## config.mk

```make
export PLATFORM = asap7
export DESIGN_NAME = clock_div_ctrl_flat
export DESIGN_NICKNAME = d
export VERILOG_FILES = /design/src/rtl/clock_div_ctrl_if.sv /design/src/rtl/clock_div_ctrl.sv /design/src/flat_wrapper.sv
export SDC_FILE = /design/constraint.sdc
export NUM_CORES = 1
export LEC_CHECK = 0
export BUFFER_PORTS_ARGS = -buffer_cell BUFx4_ASAP7_75t_R
export CORE_UTILIZATION = 55
export CORNER = TC
export CTS_CLUSTER_DIAMETER = 25
export DETAILED_ROUTE_END_ITERATION = 6
export GPL_TIMING_DRIVEN = 0
export PLACE_DENSITY = 0.77
export RECOVER_POWER = 100
export SLEW_MARGIN = 20
export SYNTH_ARGS = -nofsm -noshare
export SYNTH_HDL_FRONTEND = slang
export SYNTH_SLANG_ARGS = --single-unit
```

## constraint.sdc

```tcl
# times in ps, capacitances in fF
create_clock -name clk_in -period 970 [get_ports clk_in]
set_input_delay 97 -clock clk_in [delete_from_list [all_inputs] [get_ports clk_in]]
set_output_delay 97 -clock clk_in [all_outputs]
set_load 5 [all_outputs]
```

## src/rtl/clock_div_ctrl_if.sv

```systemverilog
// Configuration and status bundle for clock_div_ctrl.
// The master side (register/config logic) offers new half-period counts
// over a valid/ready handshake and drives the run enable; the slave side
// (the divider) returns the divided clock, its rise tick and status.
interface clock_div_ctrl_if #(
    parameter int CNT_W = 25
);
    logic             en_in;
    logic             cfg_valid_in;
    logic [CNT_W-1:0] cfg_half_in;
    logic             cfg_ready_out;
    logic             clk_out;
    logic             tick_out;
    logic             busy_out;
    logic [CNT_W-1:0] half_out;

    modport master (
        output en_in,
        output cfg_valid_in,
        output cfg_half_in,
        input  cfg_ready_out,
        input  clk_out,
        input  tick_out,
        input  busy_out,
        input  half_out
    );

    modport slave (
        input  en_in,
        input  cfg_valid_in,
        input  cfg_half_in,
        output cfg_ready_out,
        output clk_out,
        output tick_out,
        output busy_out,
        output half_out
    );
endinterface

```

## src/rtl/clock_div_ctrl.sv

```systemverilog
// Runtime-programmable clock divider with glitch-free start/stop.
// clk_out has a period of 2*(half_out+1) clk_in cycles at 50% duty.
// New half-period counts are parked in a shadow register and only take
// effect on a 1->0 edge of clk_out, so a ratio change never produces a
// runt pulse. While stopped (IDLE) a new count is written straight into
// the active register because no output phase is in progress.
module clock_div_ctrl #(
    parameter int               CNT_W      = 25,
    parameter logic [CNT_W-1:0] RESET_HALF = CNT_W'(25_000_000 - 1)
) (
    input  logic                   clk_in,
    input  logic                   rst_in,
    clock_div_ctrl_if.slave        bus
);

    typedef enum logic [1:0] {
        IDLE  = 2'd0,
        RUN   = 2'd1,
        DRAIN = 2'd2
    } state_t;

    state_t           state, state_nxt;
    logic [CNT_W-1:0] count, count_nxt;
    logic [CNT_W-1:0] half, half_nxt;
    logic [CNT_W-1:0] shadow, shadow_nxt;
    logic             pending, pending_nxt;
    logic             clk_q, clk_nxt;
    logic             tick_q, tick_nxt;

    logic             accept;
    logic             at_half;

    // A config is taken only while nothing is waiting to be applied.
    assign accept  = bus.cfg_valid_in && !pending;
    assign at_half = (count == half);

    // Next-state and datapath decode for the IDLE/RUN/DRAIN controller.
    always_comb begin
        // NOTE: every signal gets its hold value first so no path through
        // the case statement can leave one unassigned and infer a latch.
        state_nxt   = state;
        count_nxt   = count;
        half_nxt    = half;
        shadow_nxt  = shadow;
        pending_nxt = pending;
        clk_nxt     = clk_q;
        tick_nxt    = 1'b0;

        case (state)
            IDLE: begin
                count_nxt = '0;
                clk_nxt   = 1'b0;
                if (accept) begin
                    half_nxt = bus.cfg_half_in;
                end
                if (bus.en_in) begin
                    state_nxt = RUN;
                end
            end

            RUN, DRAIN: begin
                // Shared counting: toggle at the terminal count, and on a
                // falling toggle promote any parked ratio so the new low
                // phase already uses it.
                if (at_half) begin
                    count_nxt = '0;
                    clk_nxt   = !clk_q;
                    tick_nxt  = !clk_q;
                    if (clk_q && pending) begin
                        half_nxt    = shadow;
                        pending_nxt = 1'b0;
                    end
                end else begin
                    count_nxt = count + CNT_W'(1);
                end

                if (accept) begin
                    shadow_nxt  = bus.cfg_half_in;
                    pending_nxt = 1'b1;
                end

                if (state == RUN) begin
                    if (!bus.en_in) begin
                        state_nxt = DRAIN;
                    end
                end else if (bus.en_in) begin
                    // Re-enabled before the drain finished: keep counting.
                    state_nxt = RUN;
                end else if (!clk_q || at_half) begin
                    // Stopping: either the output is already low, or this
                    // edge is the 1->0 toggle. Hold the output low, and make
                    // sure no ratio is left parked since IDLE never applies
                    // the shadow register.
                    state_nxt = IDLE;
                    count_nxt = '0;
                    clk_nxt   = 1'b0;
                    tick_nxt  = 1'b0;
                    if (accept) begin
                        half_nxt    = bus.cfg_half_in;
                        shadow_nxt  = shadow;
                        pending_nxt = 1'b0;
                    end else if (pending) begin
                        half_nxt    = shadow;
                        pending_nxt = 1'b0;
                    end
                end
            end

            default: begin
                state_nxt = IDLE;
                count_nxt = '0;
                clk_nxt   = 1'b0;
            end
        endcase
    end

    // State and datapath registers; reset stops the output immediately.
    always_ff @(posedge clk_in or posedge rst_in) begin
        if (rst_in) begin
            state   <= IDLE;
            count   <= '0;
            half    <= RESET_HALF;
            shadow  <= '0;
            pending <= 1'b0;
            clk_q   <= 1'b0;
            tick_q  <= 1'b0;
        end else begin
            // NOTE: non-blocking assignments so every register samples the
            // pre-edge values computed above, independent of statement order.
            state   <= state_nxt;
            count   <= count_nxt;
            half    <= half_nxt;
            shadow  <= shadow_nxt;
            pending <= pending_nxt;
            clk_q   <= clk_nxt;
            tick_q  <= tick_nxt;
        end
    end

    assign bus.cfg_ready_out = !pending;
    assign bus.busy_out      = pending;
    assign bus.half_out      = half;
    assign bus.clk_out       = clk_q;
    assign bus.tick_out      = tick_q;

    // Structural invariants of the divider.
    always_ff @(posedge clk_in) begin
        if (!rst_in) begin
            assert (count <= half)
                else $error("count exceeded active half-period");
            assert (!tick_q || clk_q)
                else $error("tick asserted while clk_out low");
            assert (!(state == IDLE && pending))
                else $error("config parked while stopped");
            assert (!(state == IDLE && clk_q))
                else $error("clk_out high while stopped");
        end
    end

endmodule
```

## src/flat_wrapper.sv

```systemverilog
// flat-port wrapper written by rule: the top's interface ports become plain ports
module clock_div_ctrl_flat 
#(
    parameter int               CNT_W      = 25,
    parameter logic [CNT_W-1:0] RESET_HALF = CNT_W'(25_000_000 - 1)
)
  (clk_in, rst_in, bus_en_in, bus_cfg_valid_in, bus_cfg_half_in, bus_cfg_ready_out, bus_clk_out, bus_tick_out, bus_busy_out, bus_half_out);
  clock_div_ctrl_if #(.CNT_W(CNT_W)) bus_i ();
  input  logic clk_in;
  input  logic rst_in;
  input wire logic [$bits(bus_i.en_in)-1:0] bus_en_in;
  input wire logic [$bits(bus_i.cfg_valid_in)-1:0] bus_cfg_valid_in;
  input wire logic [$bits(bus_i.cfg_half_in)-1:0] bus_cfg_half_in;
  output wire logic [$bits(bus_i.cfg_ready_out)-1:0] bus_cfg_ready_out;
  output wire logic [$bits(bus_i.clk_out)-1:0] bus_clk_out;
  output wire logic [$bits(bus_i.tick_out)-1:0] bus_tick_out;
  output wire logic [$bits(bus_i.busy_out)-1:0] bus_busy_out;
  output wire logic [$bits(bus_i.half_out)-1:0] bus_half_out;
  assign bus_i.en_in = bus_en_in;
  assign bus_i.cfg_valid_in = bus_cfg_valid_in;
  assign bus_i.cfg_half_in = bus_cfg_half_in;
  assign bus_cfg_ready_out = bus_i.cfg_ready_out;
  assign bus_clk_out = bus_i.clk_out;
  assign bus_tick_out = bus_i.tick_out;
  assign bus_busy_out = bus_i.busy_out;
  assign bus_half_out = bus_i.half_out;
  clock_div_ctrl #(.CNT_W(CNT_W), .RESET_HALF(RESET_HALF)) u_core (.clk_in(clk_in), .rst_in(rst_in), .bus(bus_i));
endmodule
```

; Yosys cells after proc, flatten, opt, wreduce, memory -nomap -nowiden
; Index checks and enable logic that the tools add are counted.
[word_totals]
inputBits = 29
out_inout_bits = 29
regBits = 80
[op_classes]
n_reduce_logical = 11
n_mux = 43
add_sub_neg = 1
n_eq_ne = 8
[ops]
columns = cell, n
row1 = $mux 25, 18
row2 = $pmux 25 s2, 1
row3 = $add 25x1->25 const B, 1
row4 = $eq 25x25->1, 1
row5 = $mux 1, 18
row6 = $mux 2, 5
row7 = $ne 4x2->1 const B, 1
row8 = $ne 4x4->1 const B, 1
row9 = $pmux 2 s2, 1
row10 = $reduce_and 2->1, 2
row11 = $ne 3x3->1 const B, 1
row12 = $reduce_and 3->1, 1
row13 = $eq 2x1->1 const B, 1
row14 = $eq 2x2->1 const B, 1
row15 = $logic_and 1x1->1, 2
row16 = $logic_not 1->1, 2
row17 = $logic_not 2->1, 1
row18 = $ne 2x1->1 const B, 1
row19 = $ne 2x2->1 const B, 1
row20 = $reduce_bool 2->1, 1
row21 = $reduce_or 2->1, 1
row22 = $logic_or 1x1->1, 1

; Logic depth before layout (Yosys ltp)
; Gate-level depths: netlist of the first run.
[logic_depth]
depth_word = 9
depth_mapped = 10

; Worst setup path after synthesis of the first run
; OpenSTA, ideal clock, no wires.
[synth_timing]
path_kind = register -> register
startpoint = register u_core.count[3]
endpoint = register u_core.count[24]
arrival_time_ps = 372.4
n_path_buf = 0
stages_incl_launch_ff = 9
path_slack_ps = 576.9
period_less_slack_ps = 393.1
path_cell_list = DFFASRHQNx1 -> OR5x1 -> OR4x1 -> OR2x6 -> OR3x2 -> OR3x1 -> OR2x2 -> OAI21x1 -> AND3x2
[synth_between]
elab_chain_len = 6
elab_cells_between_ends = 8
cone_classes = add/sub (1) / eq/ne (1) / mux (5) / reduce/logical (1)
[synth_lines]
columns = item, line_no
row1 = start: declaration, clock_div_ctrl.sv:23  ; logic [CNT_W-1:0] count, count_nxt;
row2 = start signal: assignment, clock_div_ctrl.sv:131  ; count <= count_nxt;
row3 = $add 25x1->25 or $eq 25x25->1 (tied branches), "clock_div_ctrl.sv:74, clock_div_ctrl.sv:35"
row4 = $mux 25 or $logic_or 1x1->1 (tied branches), "clock_div_ctrl.sv:65, clock_div_ctrl.sv:89"
row5 = $mux 25, clock_div_ctrl.sv:89  ; end else if (!clk_q || at_half) begin
row6 = $mux 25, clock_div_ctrl.sv:86  ; end else if (bus.en_in) begin
row7 = $mux 25 (*), clock_div_ctrl.sv:82  ; if (state == RUN) begin
row8 = $mux 25 (*), clock_div_ctrl.sv:49  ; case (state)
row9 = named net u_core.count_nxt[24], clock_div_ctrl.sv:23
; The timed path passes the listed nets; every way through them passes the cells marked *.
; A chain may end at the register's enable or synchronous reset.

; Worst setup path after layout of the first run
[layout_timing]
startpoint = register u_core.count[1]
endpoint = register u_core.count[24]
; The elaborated chain is that of the path after synthesis.

==> impl_metrics.py, run 1 <==
metrics = {
    "sta": {
        "worst_slack_ps": 532,
        "period_share_pct": 45.1,
        "setup_violations": 0,
        "hold_viol": 0,
        "layout_min_cycle_time_ps": 438,
        "maxSlewHeadroom_pct": 46.4,
        "worst_pin_slew_ps": 171,
        "grt_setup_unrepaired": "no",
        "fin_setup_tns_ps": 0,
        "max_freq_mhz": 2280,
        "finalMaxSlewViolations": 0,
        "fin_skew_ps": 4.42,
    },
    "finish": {
        "area_delta_synth_final_pct": 19.2,
        "nets": 677,
        "multiInputGateArea_um2": 34.7,
        "fillers": 691,
        "final_cells": 735,
        "diodes": 0,
        "final_layout_size_suffix_gt1_share_pct": 33.1,
        "seq_area_um2": 30.3,
    },
    "power_and_ir_drop": {
        "leakage_nw": 56.1,
        "power_mw": 0.347,
        "ir_worst_vdd_uv": 2090,
        "power.density_mw_per_mm2": 4110,
    },
    "route": {
        "m4WireLength_um": 169,
        "route.m3.wl_um": 727,
        "drtPass1Iterations": 3,
        "wirelength_um": 1450,
        "vias": 5177,
        "via_per_inst": 7.04,
        "detail-route-antenna-nets": 0,
        "first_iter_violations": 127,
        "routedWlPerCell_um": 1.97,
        "drc": 0,
        "drt-m2-wl_um": 509,
    },
    "yosys": {
        "netlist_area_um2": 70.9,
        "ys.flop_type": "DFFASRHQNx1",
        "syn_inst": 499,
        "yosys.area.top_type": "DFFASRHQNx1",
        "yosysSeqAreaShare_pct": 42.8,
        "synth_top_cells_by_area": "DFFASRHQNx1, NAND2x1, OA21x2",
        "synth_warnings": 1,
        "synth_common_cells": "DFFASRHQNx1, INVx1, NAND2x1, AND3x1, OA21x2",
        "yosysMostFrequentCell": "DFFASRHQNx1",
        "synth.avg_cell_area_um2": 0.142,
        "synth_seq_cells": 80,
        "synth.distinct_cells": 35,
        "synth_top_area_share_pct": 42.8,
        "async_flop_share_pct": 100,
    },
    "worst_setup_path": {
        "start_kind": "flop",
        "arrival_ps": 485,
        "crit_start": "u_core.count[1]$_DFF_PP0_",
        "reg2reg_from": "u_core.count[1]$_DFF_PP0_",
        "crit_required_ps": 1018,
        "crit_path_max_fanout": 6,
        "end_kind": "flop",
        "setup.worst_path.class": "flop to flop",
    },
    "global_routing": {
        "use_m4_pct": 2.53,
        "m3_usage_pct": 20.8,
        "grt_overflow": 0,
        "grt_pass1_wl_um": 2340,
        "grt_pass1_vias": 4806,
        "grt_max_degree": 37,
        "busiest_layer": "M2",
        "gr-usage-m2_pct": 23.6,
        "grt.total_usage_pct": 10.2,
    },
    "hold_path": {
        "hold_start": "u_core.bus.half_out[7]$_DFFE_PP0P_",
        "min_path_type": "flop to flop",
    },
    "clock_tree": {
        "cts_made_buffers": 9,
        "cts_tree": "built",
        "clk_latency_ps": 65,
        "cts_root_buf": "BUFx4",
        "clk_pin_slew_ps": 24,
        "h-tree-depth": 3,
        "cts.sinks": 80,
        "cts_hold_buf": 0,
        "postCtsSetupRepairBufs": 0,
        "post_cts_resize_count": 0,
        "clockBufferDepth": 2,
    },
    "die": {
        "fp.dieW_um": 13.4,
        "die-area_um2": 178,
        "die_h_um": 13.4,
        "rows": 41,
        "coreArea_um2": 125,
        "start_util_pct": 56.7,
        "io_pins": 58,
    },
    "run": {
        "maxCapViolCount": 0,
    },
    "place": {
        "pre_cts_ws_ps": 550,
        "dpl.hpwl_um": 1140,
        "routabilityCongestion": 0.557,
        "place_inst": 719,
        "portBuffers": 57,
    },
    "run_status": {
        "outcome": "complete, no violations",
    },
}
[placed cells by master, fill, tap and decap left out, types with 7 or more instances in the layout]
cell type and count:
DFFASRHQNx1 80, TIEHIx1 80, INVx1 70, BUFx4 66, NAND2x1 51, AND3x1 41, BUFx2 38, OA21x2 36
AND4x1 31, OR3x1 21, AOI22x1 20, OA211x2 20, XNOR2x2 19, OAI21x1 9, OA31x2 8, AO22x1 7
[where the power goes]
| part | total [mW] | internal, mW | switching (mW) |
|---|---|---|---|
| Clock | 0.0666 | 0.0321 | 0.0345 |
| Combinational | 0.145 | 0.0713 | 0.0734 |
| Sequential | 0.135 | 0.112 | 0.0231 |
[worst max-delay path, stage by stage (launching register included)]
cell and delay [ps]:
DFFASRHQNx1 83, OR5x1 67, OR4x1 55, OR2x4 44, OR3x1 45, OR3x1 43
OR2x2 36, OAI21x1 16, AND3x2 29
[cell type report]
class                           instances  area share (%)
Sequential cell                        80            35.9
Clock inverter                          3           0.294
Tie cell                               80            4.14
Multi-Input combinational cell        312            41.0
Tap cell                               82            2.83
Clock buffer                           13            1.90
Timing Repair Buffer                   59            7.06
Inverter                               70            3.63
Buffer                                 36            3.19
[flip-flops by register name (all words and copies together) (netlist names)]
name,cells
u_core.bus.half_out,25
u_core.count,25
u_core.shadow,25
u_core.state,2
u_core.bus.busy_out,1
u_core.bus.clk_out,1
u_core.bus.tick_out,1
[path summary, 6_finish.rpt]
| kind | cells past startpoint | end | slack (ps) |
|---|---|---|---|
| max reg2reg | 8 | u_core.count[24]$_DFF_PP0_ | 532 |
| max | 8 | u_core.count[24]$_DFF_PP0_ | 532 |
| max in group asynchronous | 4 | u_core.bus.half_out[4]$_DFFE_PP1P_ | 619 |
| min in group asynchronous | 2 | u_core.count[13]$_DFF_PP0_ | 72 |
| min reg2reg | 1 | u_core.bus.half_out[7]$_DFFE_PP0P_ | 57 |
| min | 1 | u_core.bus.half_out[7]$_DFFE_PP0P_ | 57 |
[metrics by stage]
step | utilization, % | hold slack [ps] | cell area, um^2
after floorplan | - | 55.2 | 74.3
after global placement | 66.1 | 57.6 | 82.5
after detailed placement | 66.6 | 58.0 | 83.2
after CTS | 68.1 | 45.7 | 85.0
after global routing | 67.6 | 55.4 | 84.4
final | 67.6 | 57.1 | 84.4
[logic make-up (layout without fill, tap and decap cells)]
kind of cell	count (synthesis)	after routing	synth area share, %
flip-flops	80	80	42.8
AND/OR/NAND/NOR	168	168	21.8
other	1	80	0.0617
XOR/XNOR	21	21	4.75
buffers and inverters	106	181	8.13
AO/OA/AOI/OAI	123	123	22.4
[layer usage]
layer | vias to the layer above | share of wire, %
M4 | 46 | 12
M3 | 345 | 50
M2 | 2832 | 35
M1 | 1954 | -
M7 | - | 0
M6 | 0 | 0
M5 | 0 | 2.8
(Power assumes the default switching activity.)
==> run 2: changes to the inputs <==
--- a/config.mk
+++ b/config.mk
@@ -6,12 +6,12 @@
 export NUM_CORES = 1
 export LEC_CHECK = 0
 export BUFFER_PORTS_ARGS = -buffer_cell BUFx4_ASAP7_75t_R
-export CORE_UTILIZATION = 55
+export CORE_UTILIZATION = 54
 export CORNER = TC
 export CTS_CLUSTER_DIAMETER = 25
 export DETAILED_ROUTE_END_ITERATION = 6
 export GPL_TIMING_DRIVEN = 0
-export PLACE_DENSITY = 0.77
+export PLACE_DENSITY = 0.79
 export RECOVER_POWER = 100
 export SLEW_MARGIN = 20
 export SYNTH_ARGS = -nofsm -noshare
==> constraint.sdc (replaced) <==
# times in ps, capacitances in fF
create_clock -name clk_in -period 350 [get_ports clk_in]
set_input_delay 35 -clock clk_in [delete_from_list [all_inputs] [get_ports clk_in]]
set_output_delay 35 -clock clk_in [all_outputs]
set_load 5 [all_outputs]
==> impl_metrics.py, run 2 (synthesis results as in run 1) <==
metrics = {
    "worst_setup_path": {
        "end_kind": "flop",
        "start_kind": "flop",
        "slowest_delay_ps": 68,
        "path_cells": "INVx1 -> OA22x2 -> AND4x1 -> AND4x1 -> AO33x2 -> BUFx6f -> BUFx3 -> BUFx6f -> AND4x1 -> AOI221x1 -> OAI21x1",
        "crit_path_top_delay_cell": "DFFASRHQNx1",
        "crit_required_ps": 396,
        "arrival_ps": 427,
        "crit_path_max_fanout": 7,
        "crit_path_frequent_cell": "AND4x1",
        "setup.worst_path.class": "flop to flop",
    },
    "finish": {
        "area_delta_synth_final_pct": 36.9,
        "stdcell_area_um2": 97.0,
        "final_layout_size_suffix_gt1_share_pct": 46.2,
        "diodes": 0,
        "final_cells": 842,
        "fillers": 629,
        "final_cell_mix": "DFFASRHQNx1, TIEHIx1, INVx1",
        "nets": 782,
    },
    "run": {
        "maxCapViolCount": 0,
    },
    "route": {
        "first_iter_violations": 136,
        "vias": 5865,
        "routedWlPerCell_um": 2.00,
        "wirelength_um": 1690,
        "drc": 0,
        "drtPass1Iterations": 3,
        "via_per_inst": 6.97,
        "detail-route-antenna-nets": 0,
    },
    "global_routing": {
        "grt_max_degree": 31,
        "grt_overflow": 0,
        "grt_pass1_vias": 5208,
        "grt.total_usage_pct": 11.1,
        "grt_pass1_wl_um": 2550,
    },
    "sta": {
        "finalMaxSlewViolations": 0,
        "hold_viol": 0,
        "layout_min_cycle_time_ps": 381,
        "worst_slack_ps": -31.3,
        "maxSlewHeadroom_pct": 36.3,
        "grt_setup_unrepaired": "yes",
        "period_share_pct": 109,
        "max_freq_mhz": 2620,
        "setup_violations": 68,
        "worst_pin_slew_ps": 204,
        "fin_skew_ps": 5.04,
    },
    "die": {
        "die_h_um": 13.5,
        "io_pins": 58,
        "die-area_um2": 181,
        "rows": 42,
        "fp.dieW_um": 13.5,
        "coreArea_um2": 129,
        "start_util_pct": 54.8,
    },
    "place": {
        "placed_area_um2": 84.1,
        "portBuffers": 57,
        "routabilityCongestion": 0.552,
        "dpl.hpwl_um": 1150,
        "place_inst": 721,
    },
    "power_and_ir_drop": {
        "p_int_mw": 0.645,
        "combPwrFrac_pct": 45.8,
        "power_switching_mw": 0.397,
        "sw_frac_of_total_pct": 38.1,
        "sequentialPowerShare_pct": 36.9,
        "ir_worst_vdd_uv": 4710,
        "p_clk_share_pct": 17.4,
        "leakage_nw": 77.0,
        "power.density_mw_per_mm2": 10700,
    },
    "clock_tree": {
        "clockBufferDepth": 2,
        "cts_made_buffers": 9,
        "cts_tree": "built",
        "clk_pin_slew_ps": 27,
        "h-tree-depth": 3,
        "cts.sinks": 80,
        "clk_latency_ps": 66,
        "cts_root_buf": "BUFx4",
    },
    "run_status": {
        "outcome": "finished, violations left",
        "violations": "negative setup slack",
    },
    "hold_path": {
        "min_path_type": "input pin to flop",
    },
}
-- run 2: cell count changes in the layout (fill, tap and decap cells not counted), sizes merged --
cell	delta
INV	+1
NOR3	+1
BUF	+102
AOI21	+1
-- run 2: area by class of cell --
type | count | area [um^2] | area share (%)
inverters | 70 | 3.08 | 3.17
repair buffers | 165 | 16.0 | 16.5
clock buffers | 12 | 1.47 | 1.52
flip-flops and latches | 80 | 30.3 | 31.3
plain buffers | 33 | 3.30 | 3.40
well taps | 84 | 2.45 | 2.52
tie cells | 80 | 3.50 | 3.61
clock inverters | 4 | 0.306 | 0.316
multi-input cells | 314 | 36.6 | 37.8
-- run 2: timing repair --
action,4_1_cts,5_1_grt
resized for setup,36,33
setup buffers,39,32
setup endpoints to repair,73,74
gates cloned,9,3
pin swaps,22,18
hold buffers,26,1
endpoints found under the hold margin,45,1
-- run 2: per-stage QoR --
stage / worst slack [ps] / power [mW] / utilization (%) / hold WS [ps] / setup TNS, ps
CTS: -30.5 / 1.01 / 72.4 / 0.150 / -1236
global placement: -61.0 / 0.786 / 64.6 / 60.8 / -1110
finish: -31.3 / 1.04 / 75.1 / 11.6 / -1378
global route: -36.1 / 1.07 / 75.1 / 8.62 / -1750
floorplan: -43.1 / 0.691 / - / 41.6 / -71.4
detailed placement: -66.5 / 0.794 / 65.1 / 61.5 / -1299
-- run 2: layer usage --
metal | track usage (%) | wire [um] | part of all wire, %
M3 | 24.0 | 903 | 54
M5 | 3.18 | 44 | 2.6
M6 | 0 | 0 | 0
M2 | 24.6 | 552 | 33
M7 | 0 | 0 | 0
M4 | 2.20 | 185 | 11
-- run 2: critical path: cells and delay by family, from the launching register on --
kind | cells | cell delay [ps]
AO/OA/AOI/OAI | 4 | 107
buffers and inverters | 4 | 86
AND/OR/NAND/NOR | 3 | 97
flip-flops | 1 | 68
-- run 2: power by group through the flow --
stage          Combinational (mW)  Sequential [mW]  Clock [mW]
6_report                    0.477            0.384       0.181
5_1_grt                     0.495            0.388       0.188
4_1_cts                     0.455            0.379       0.181
3_5_place_dp                0.410            0.385           0
3_3_place_gp                0.403            0.383           0
2_1_floorplan               0.316            0.375           0
-- run 2: path summary, 6_finish.rpt --
check / start / to / slack [ps] / depth (start not counted)
worst max-delay path: u_core.bus.half_out[18]$_DFFE_PP1P_ / u_core.bus.half_out[23]$_DFFE_PP0P_ / -31 / 11
worst min-delay path: bus_en_in / u_core.state[0]$_DFFE_PP0P_ / 12 / 3
worst max register to register: u_core.bus.half_out[18]$_DFFE_PP1P_ / u_core.bus.half_out[23]$_DFFE_PP0P_ / -31 / 11
worst min register to register: u_core.bus.half_out[17]$_DFFE_PP0P_ / u_core.bus.half_out[17]$_DFFE_PP0P_ / 63 / 1
max in group asynchronous: rst_in / u_core.bus.half_out[21]$_DFFE_PP1P_ / 123 / 4
min in group asynchronous: rst_in / u_core.count[1]$_DFF_PP0_ / 36 / 3
==> run 3: changes to the inputs <==
==> constraint.sdc (replaced) <==
# times in ps, capacitances in fF
create_clock -name clk_in -period 350 [get_ports clk_in]
set_input_delay 35 -clock clk_in [delete_from_list [all_inputs] [get_ports clk_in]]
set_output_delay 35 -clock clk_in [all_outputs]
set_load 10 [all_outputs]
==> impl_metrics.py, run 3 (synthesis results as in run 1) <==
metrics = {
    "die": {
        "fp.dieW_um": 13.5,
        "start_util_pct": 54.8,
        "io_pins": 58,
        "die_h_um": 13.5,
        "coreArea_um2": 129,
        "rows": 42,
        "die-area_um2": 181,
    },
    "clock_tree": {
        "cts.sinks": 80,
        "cts_root_buf": "BUFx4",
        "clk_latency_ps": 64,
        "cts_tree": "built",
        "clk_pin_slew_ps": 23,
        "clockBufferDepth": 2,
        "h-tree-depth": 3,
        "cts_made_buffers": 9,
    },
    "global_routing": {
        "grt.total_usage_pct": 10.8,
        "grt_pass1_vias": 5038,
        "grt_max_degree": 35,
        "grt_pass1_wl_um": 2460,
        "grt_overflow": 0,
    },
    "finish": {
        "final_cells": 807,
        "area_delta_synth_final_pct": 28.8,
        "seq_area_um2": 30.3,
        "stdcell_area_um2": 91.2,
        "fillers": 670,
        "diodes": 0,
        "final_core_util_pct": 70.6,
        "multiInputGateArea_um2": 35.2,
        "nets": 750,
        "final_layout_size_suffix_gt1_share_pct": 41.6,
        "final_cell_mix": "DFFASRHQNx1, TIEHIx1, BUFx2",
    },
    "sta": {
        "setup_violations": 65,
        "worst_pin_slew_ps": 177,
        "maxSlewHeadroom_pct": 44.8,
        "max_freq_mhz": 2680,
        "worst_slack_ps": -22.5,
        "finalMaxSlewViolations": 0,
        "period_share_pct": 106,
        "grt_setup_unrepaired": "yes",
        "fin_setup_tns_ps": -935,
        "layout_min_cycle_time_ps": 373,
        "fin_skew_ps": 3.90,
        "hold_viol": 0,
    },
    "power_and_ir_drop": {
        "power.density_mw_per_mm2": 11200,
        "combPwrFrac_pct": 47.0,
        "sequentialPowerShare_pct": 37.1,
        "leakage_nw": 67.6,
        "power_switching_mw": 0.426,
        "p_int_mw": 0.594,
        "ir_worst_vdd_uv": 3850,
        "power_mw": 1.02,
        "p_clk_share_pct": 15.9,
        "sw_frac_of_total_pct": 41.8,
    },
    "route": {
        "detail-route-antenna-nets": 0,
        "first_iter_violations": 112,
        "routedWlPerCell_um": 1.99,
        "wirelength_um": 1610,
        "via_per_inst": 7.05,
        "drtPass1Iterations": 4,
        "drc": 0,
        "vias": 5687,
    },
    "worst_setup_path": {
        "reg2reg_slack_ps": -23,
        "setup.worst_path.class": "flop to flop",
        "end_kind": "flop",
        "reg2reg_from": "u_core.count[7]$_DFF_PP0_",
        "r2r-end": "u_core.shadow[24]$_DFFE_PP0P_",
        "crit_path_frequent_cell": "AND4x1",
        "crit_required_ps": 397,
        "crit_path_top_delay_cell": "DFFASRHQNx1",
        "crit_path_max_fanout": 10,
        "arrival_ps": 419,
        "path_cells": "OA22x2 -> AND4x1 -> AND4x1 -> AO33x2 -> BUFx2 -> OR3x2 -> BUFx6f -> NAND2x1 -> OA21x2",
        "slowest_delay_ps": 83,
        "reg2reg_depth": 9,
        "start_kind": "flop",
    },
    "hold_path": {
        "min_path_type": "input pin to flop",
        "min_to": "u_core.state[0]$_DFFE_PP0P_",
        "hold_start": "bus_en_in",
        "min_delay_path_depth": 3,
    },
    "place": {
        "placed_area_um2": 84.1,
        "portBuffers": 57,
        "dpl.hpwl_um": 1150,
        "place_inst": 721,
        "routabilityCongestion": 0.564,
    },
    "run_status": {
        "outcome": "finished, violations left",
        "violations": "negative setup slack",
    },
    "run": {
        "maxCapViolCount": 0,
    },
}
-- run 3: cell count changes in the layout (fill, tap and decap cells not counted), moves of 7 or more --
cell,change
BUFx2,+29
BUFx4,-27
BUFx3,-21
NAND2x1,+21
NAND2x2,-21
BUFx6f,-8
INVx1,-7
-- run 3: how the worst max path moves through the flow --
stage | from | to | slack (ps) | cells past startpoint
global placement | u_core.count[3]$_DFF_PP0_ | u_core.count[24]$_DFF_PP0_ | -61 | 8
floorplan | u_core.count[3]$_DFF_PP0_ | u_core.count[24]$_DFF_PP0_ | -43 | 8
CTS | u_core.count[0]$_DFF_PP0_ | u_core.count[24]$_DFF_PP0_ | -17 | 9
finish | u_core.count[7]$_DFF_PP0_ | u_core.shadow[24]$_DFFE_PP0P_ | -23 | 9
detailed placement | u_core.count[1]$_DFF_PP0_ | u_core.count[24]$_DFF_PP0_ | -65 | 8
global route | u_core.count[1]$_DFF_PP0_ | u_core.shadow[11]$_DFFE_PP0P_ | -28 | 10
-- run 3: power by group through the flow --
stage	clock network [mW]	registers (mW)	logic [mW]
floorplan	0	0.378	0.374
global placement	0	0.384	0.464
detailed placement	0	0.386	0.471
CTS	0.163	0.378	0.489
global route	0.172	0.383	0.497
finish	0.162	0.378	0.479
-- run 3: through the flow --
stage,hold WS (ps),setup WS (ps)
global placement,63.1,-60.7
detailed placement,53.7,-65.3
CTS,0.0260,-16.8
floorplan,41.6,-43.1
global route,7.56,-27.6
finish,9.84,-22.5
-- run 3: area by class of cell --
type | instances | share of cell area (%)
multi-input cells | 313 | 38.5
clock buffers | 13 | 1.61
repair buffers | 131 | 12.5
inverters | 70 | 3.56
tie cells | 80 | 3.84
flip-flops and latches | 80 | 33.2
plain buffers | 36 | 3.99
well taps | 84 | 2.68
-- run 3: repair_timing --
action | 4_1_cts | 5_1_grt
endpoints found under the setup margin | 74 | 74
setup buffers | 25 | 12
resized for setup | 21 | 11
hold buffers | 14 | 14
gates cloned | 3 | 5
pin swaps | 12 | 8
hold endpoints to repair | 26 | 14
-- run 3: worst max-delay path, delay by kind of cell, from the launching register on --
family / cells / cell delay, ps
simple gates: 4 / 98
buf+inv: 2 / 60
flops: 1 / 83
compound gates: 3 / 110
-- run 3: routing by layer --
metal | wire (um) | track usage [%] | share of wire, %
M2 | 536 | 23.4 | 33
M3 | 850 | 22.9 | 53
M4 | 169 | 2.49 | 11
M5 | 50 | 3.60 | 3.1
M6 | 0 | 0 | 0
M7 | 0 | 0 | 0
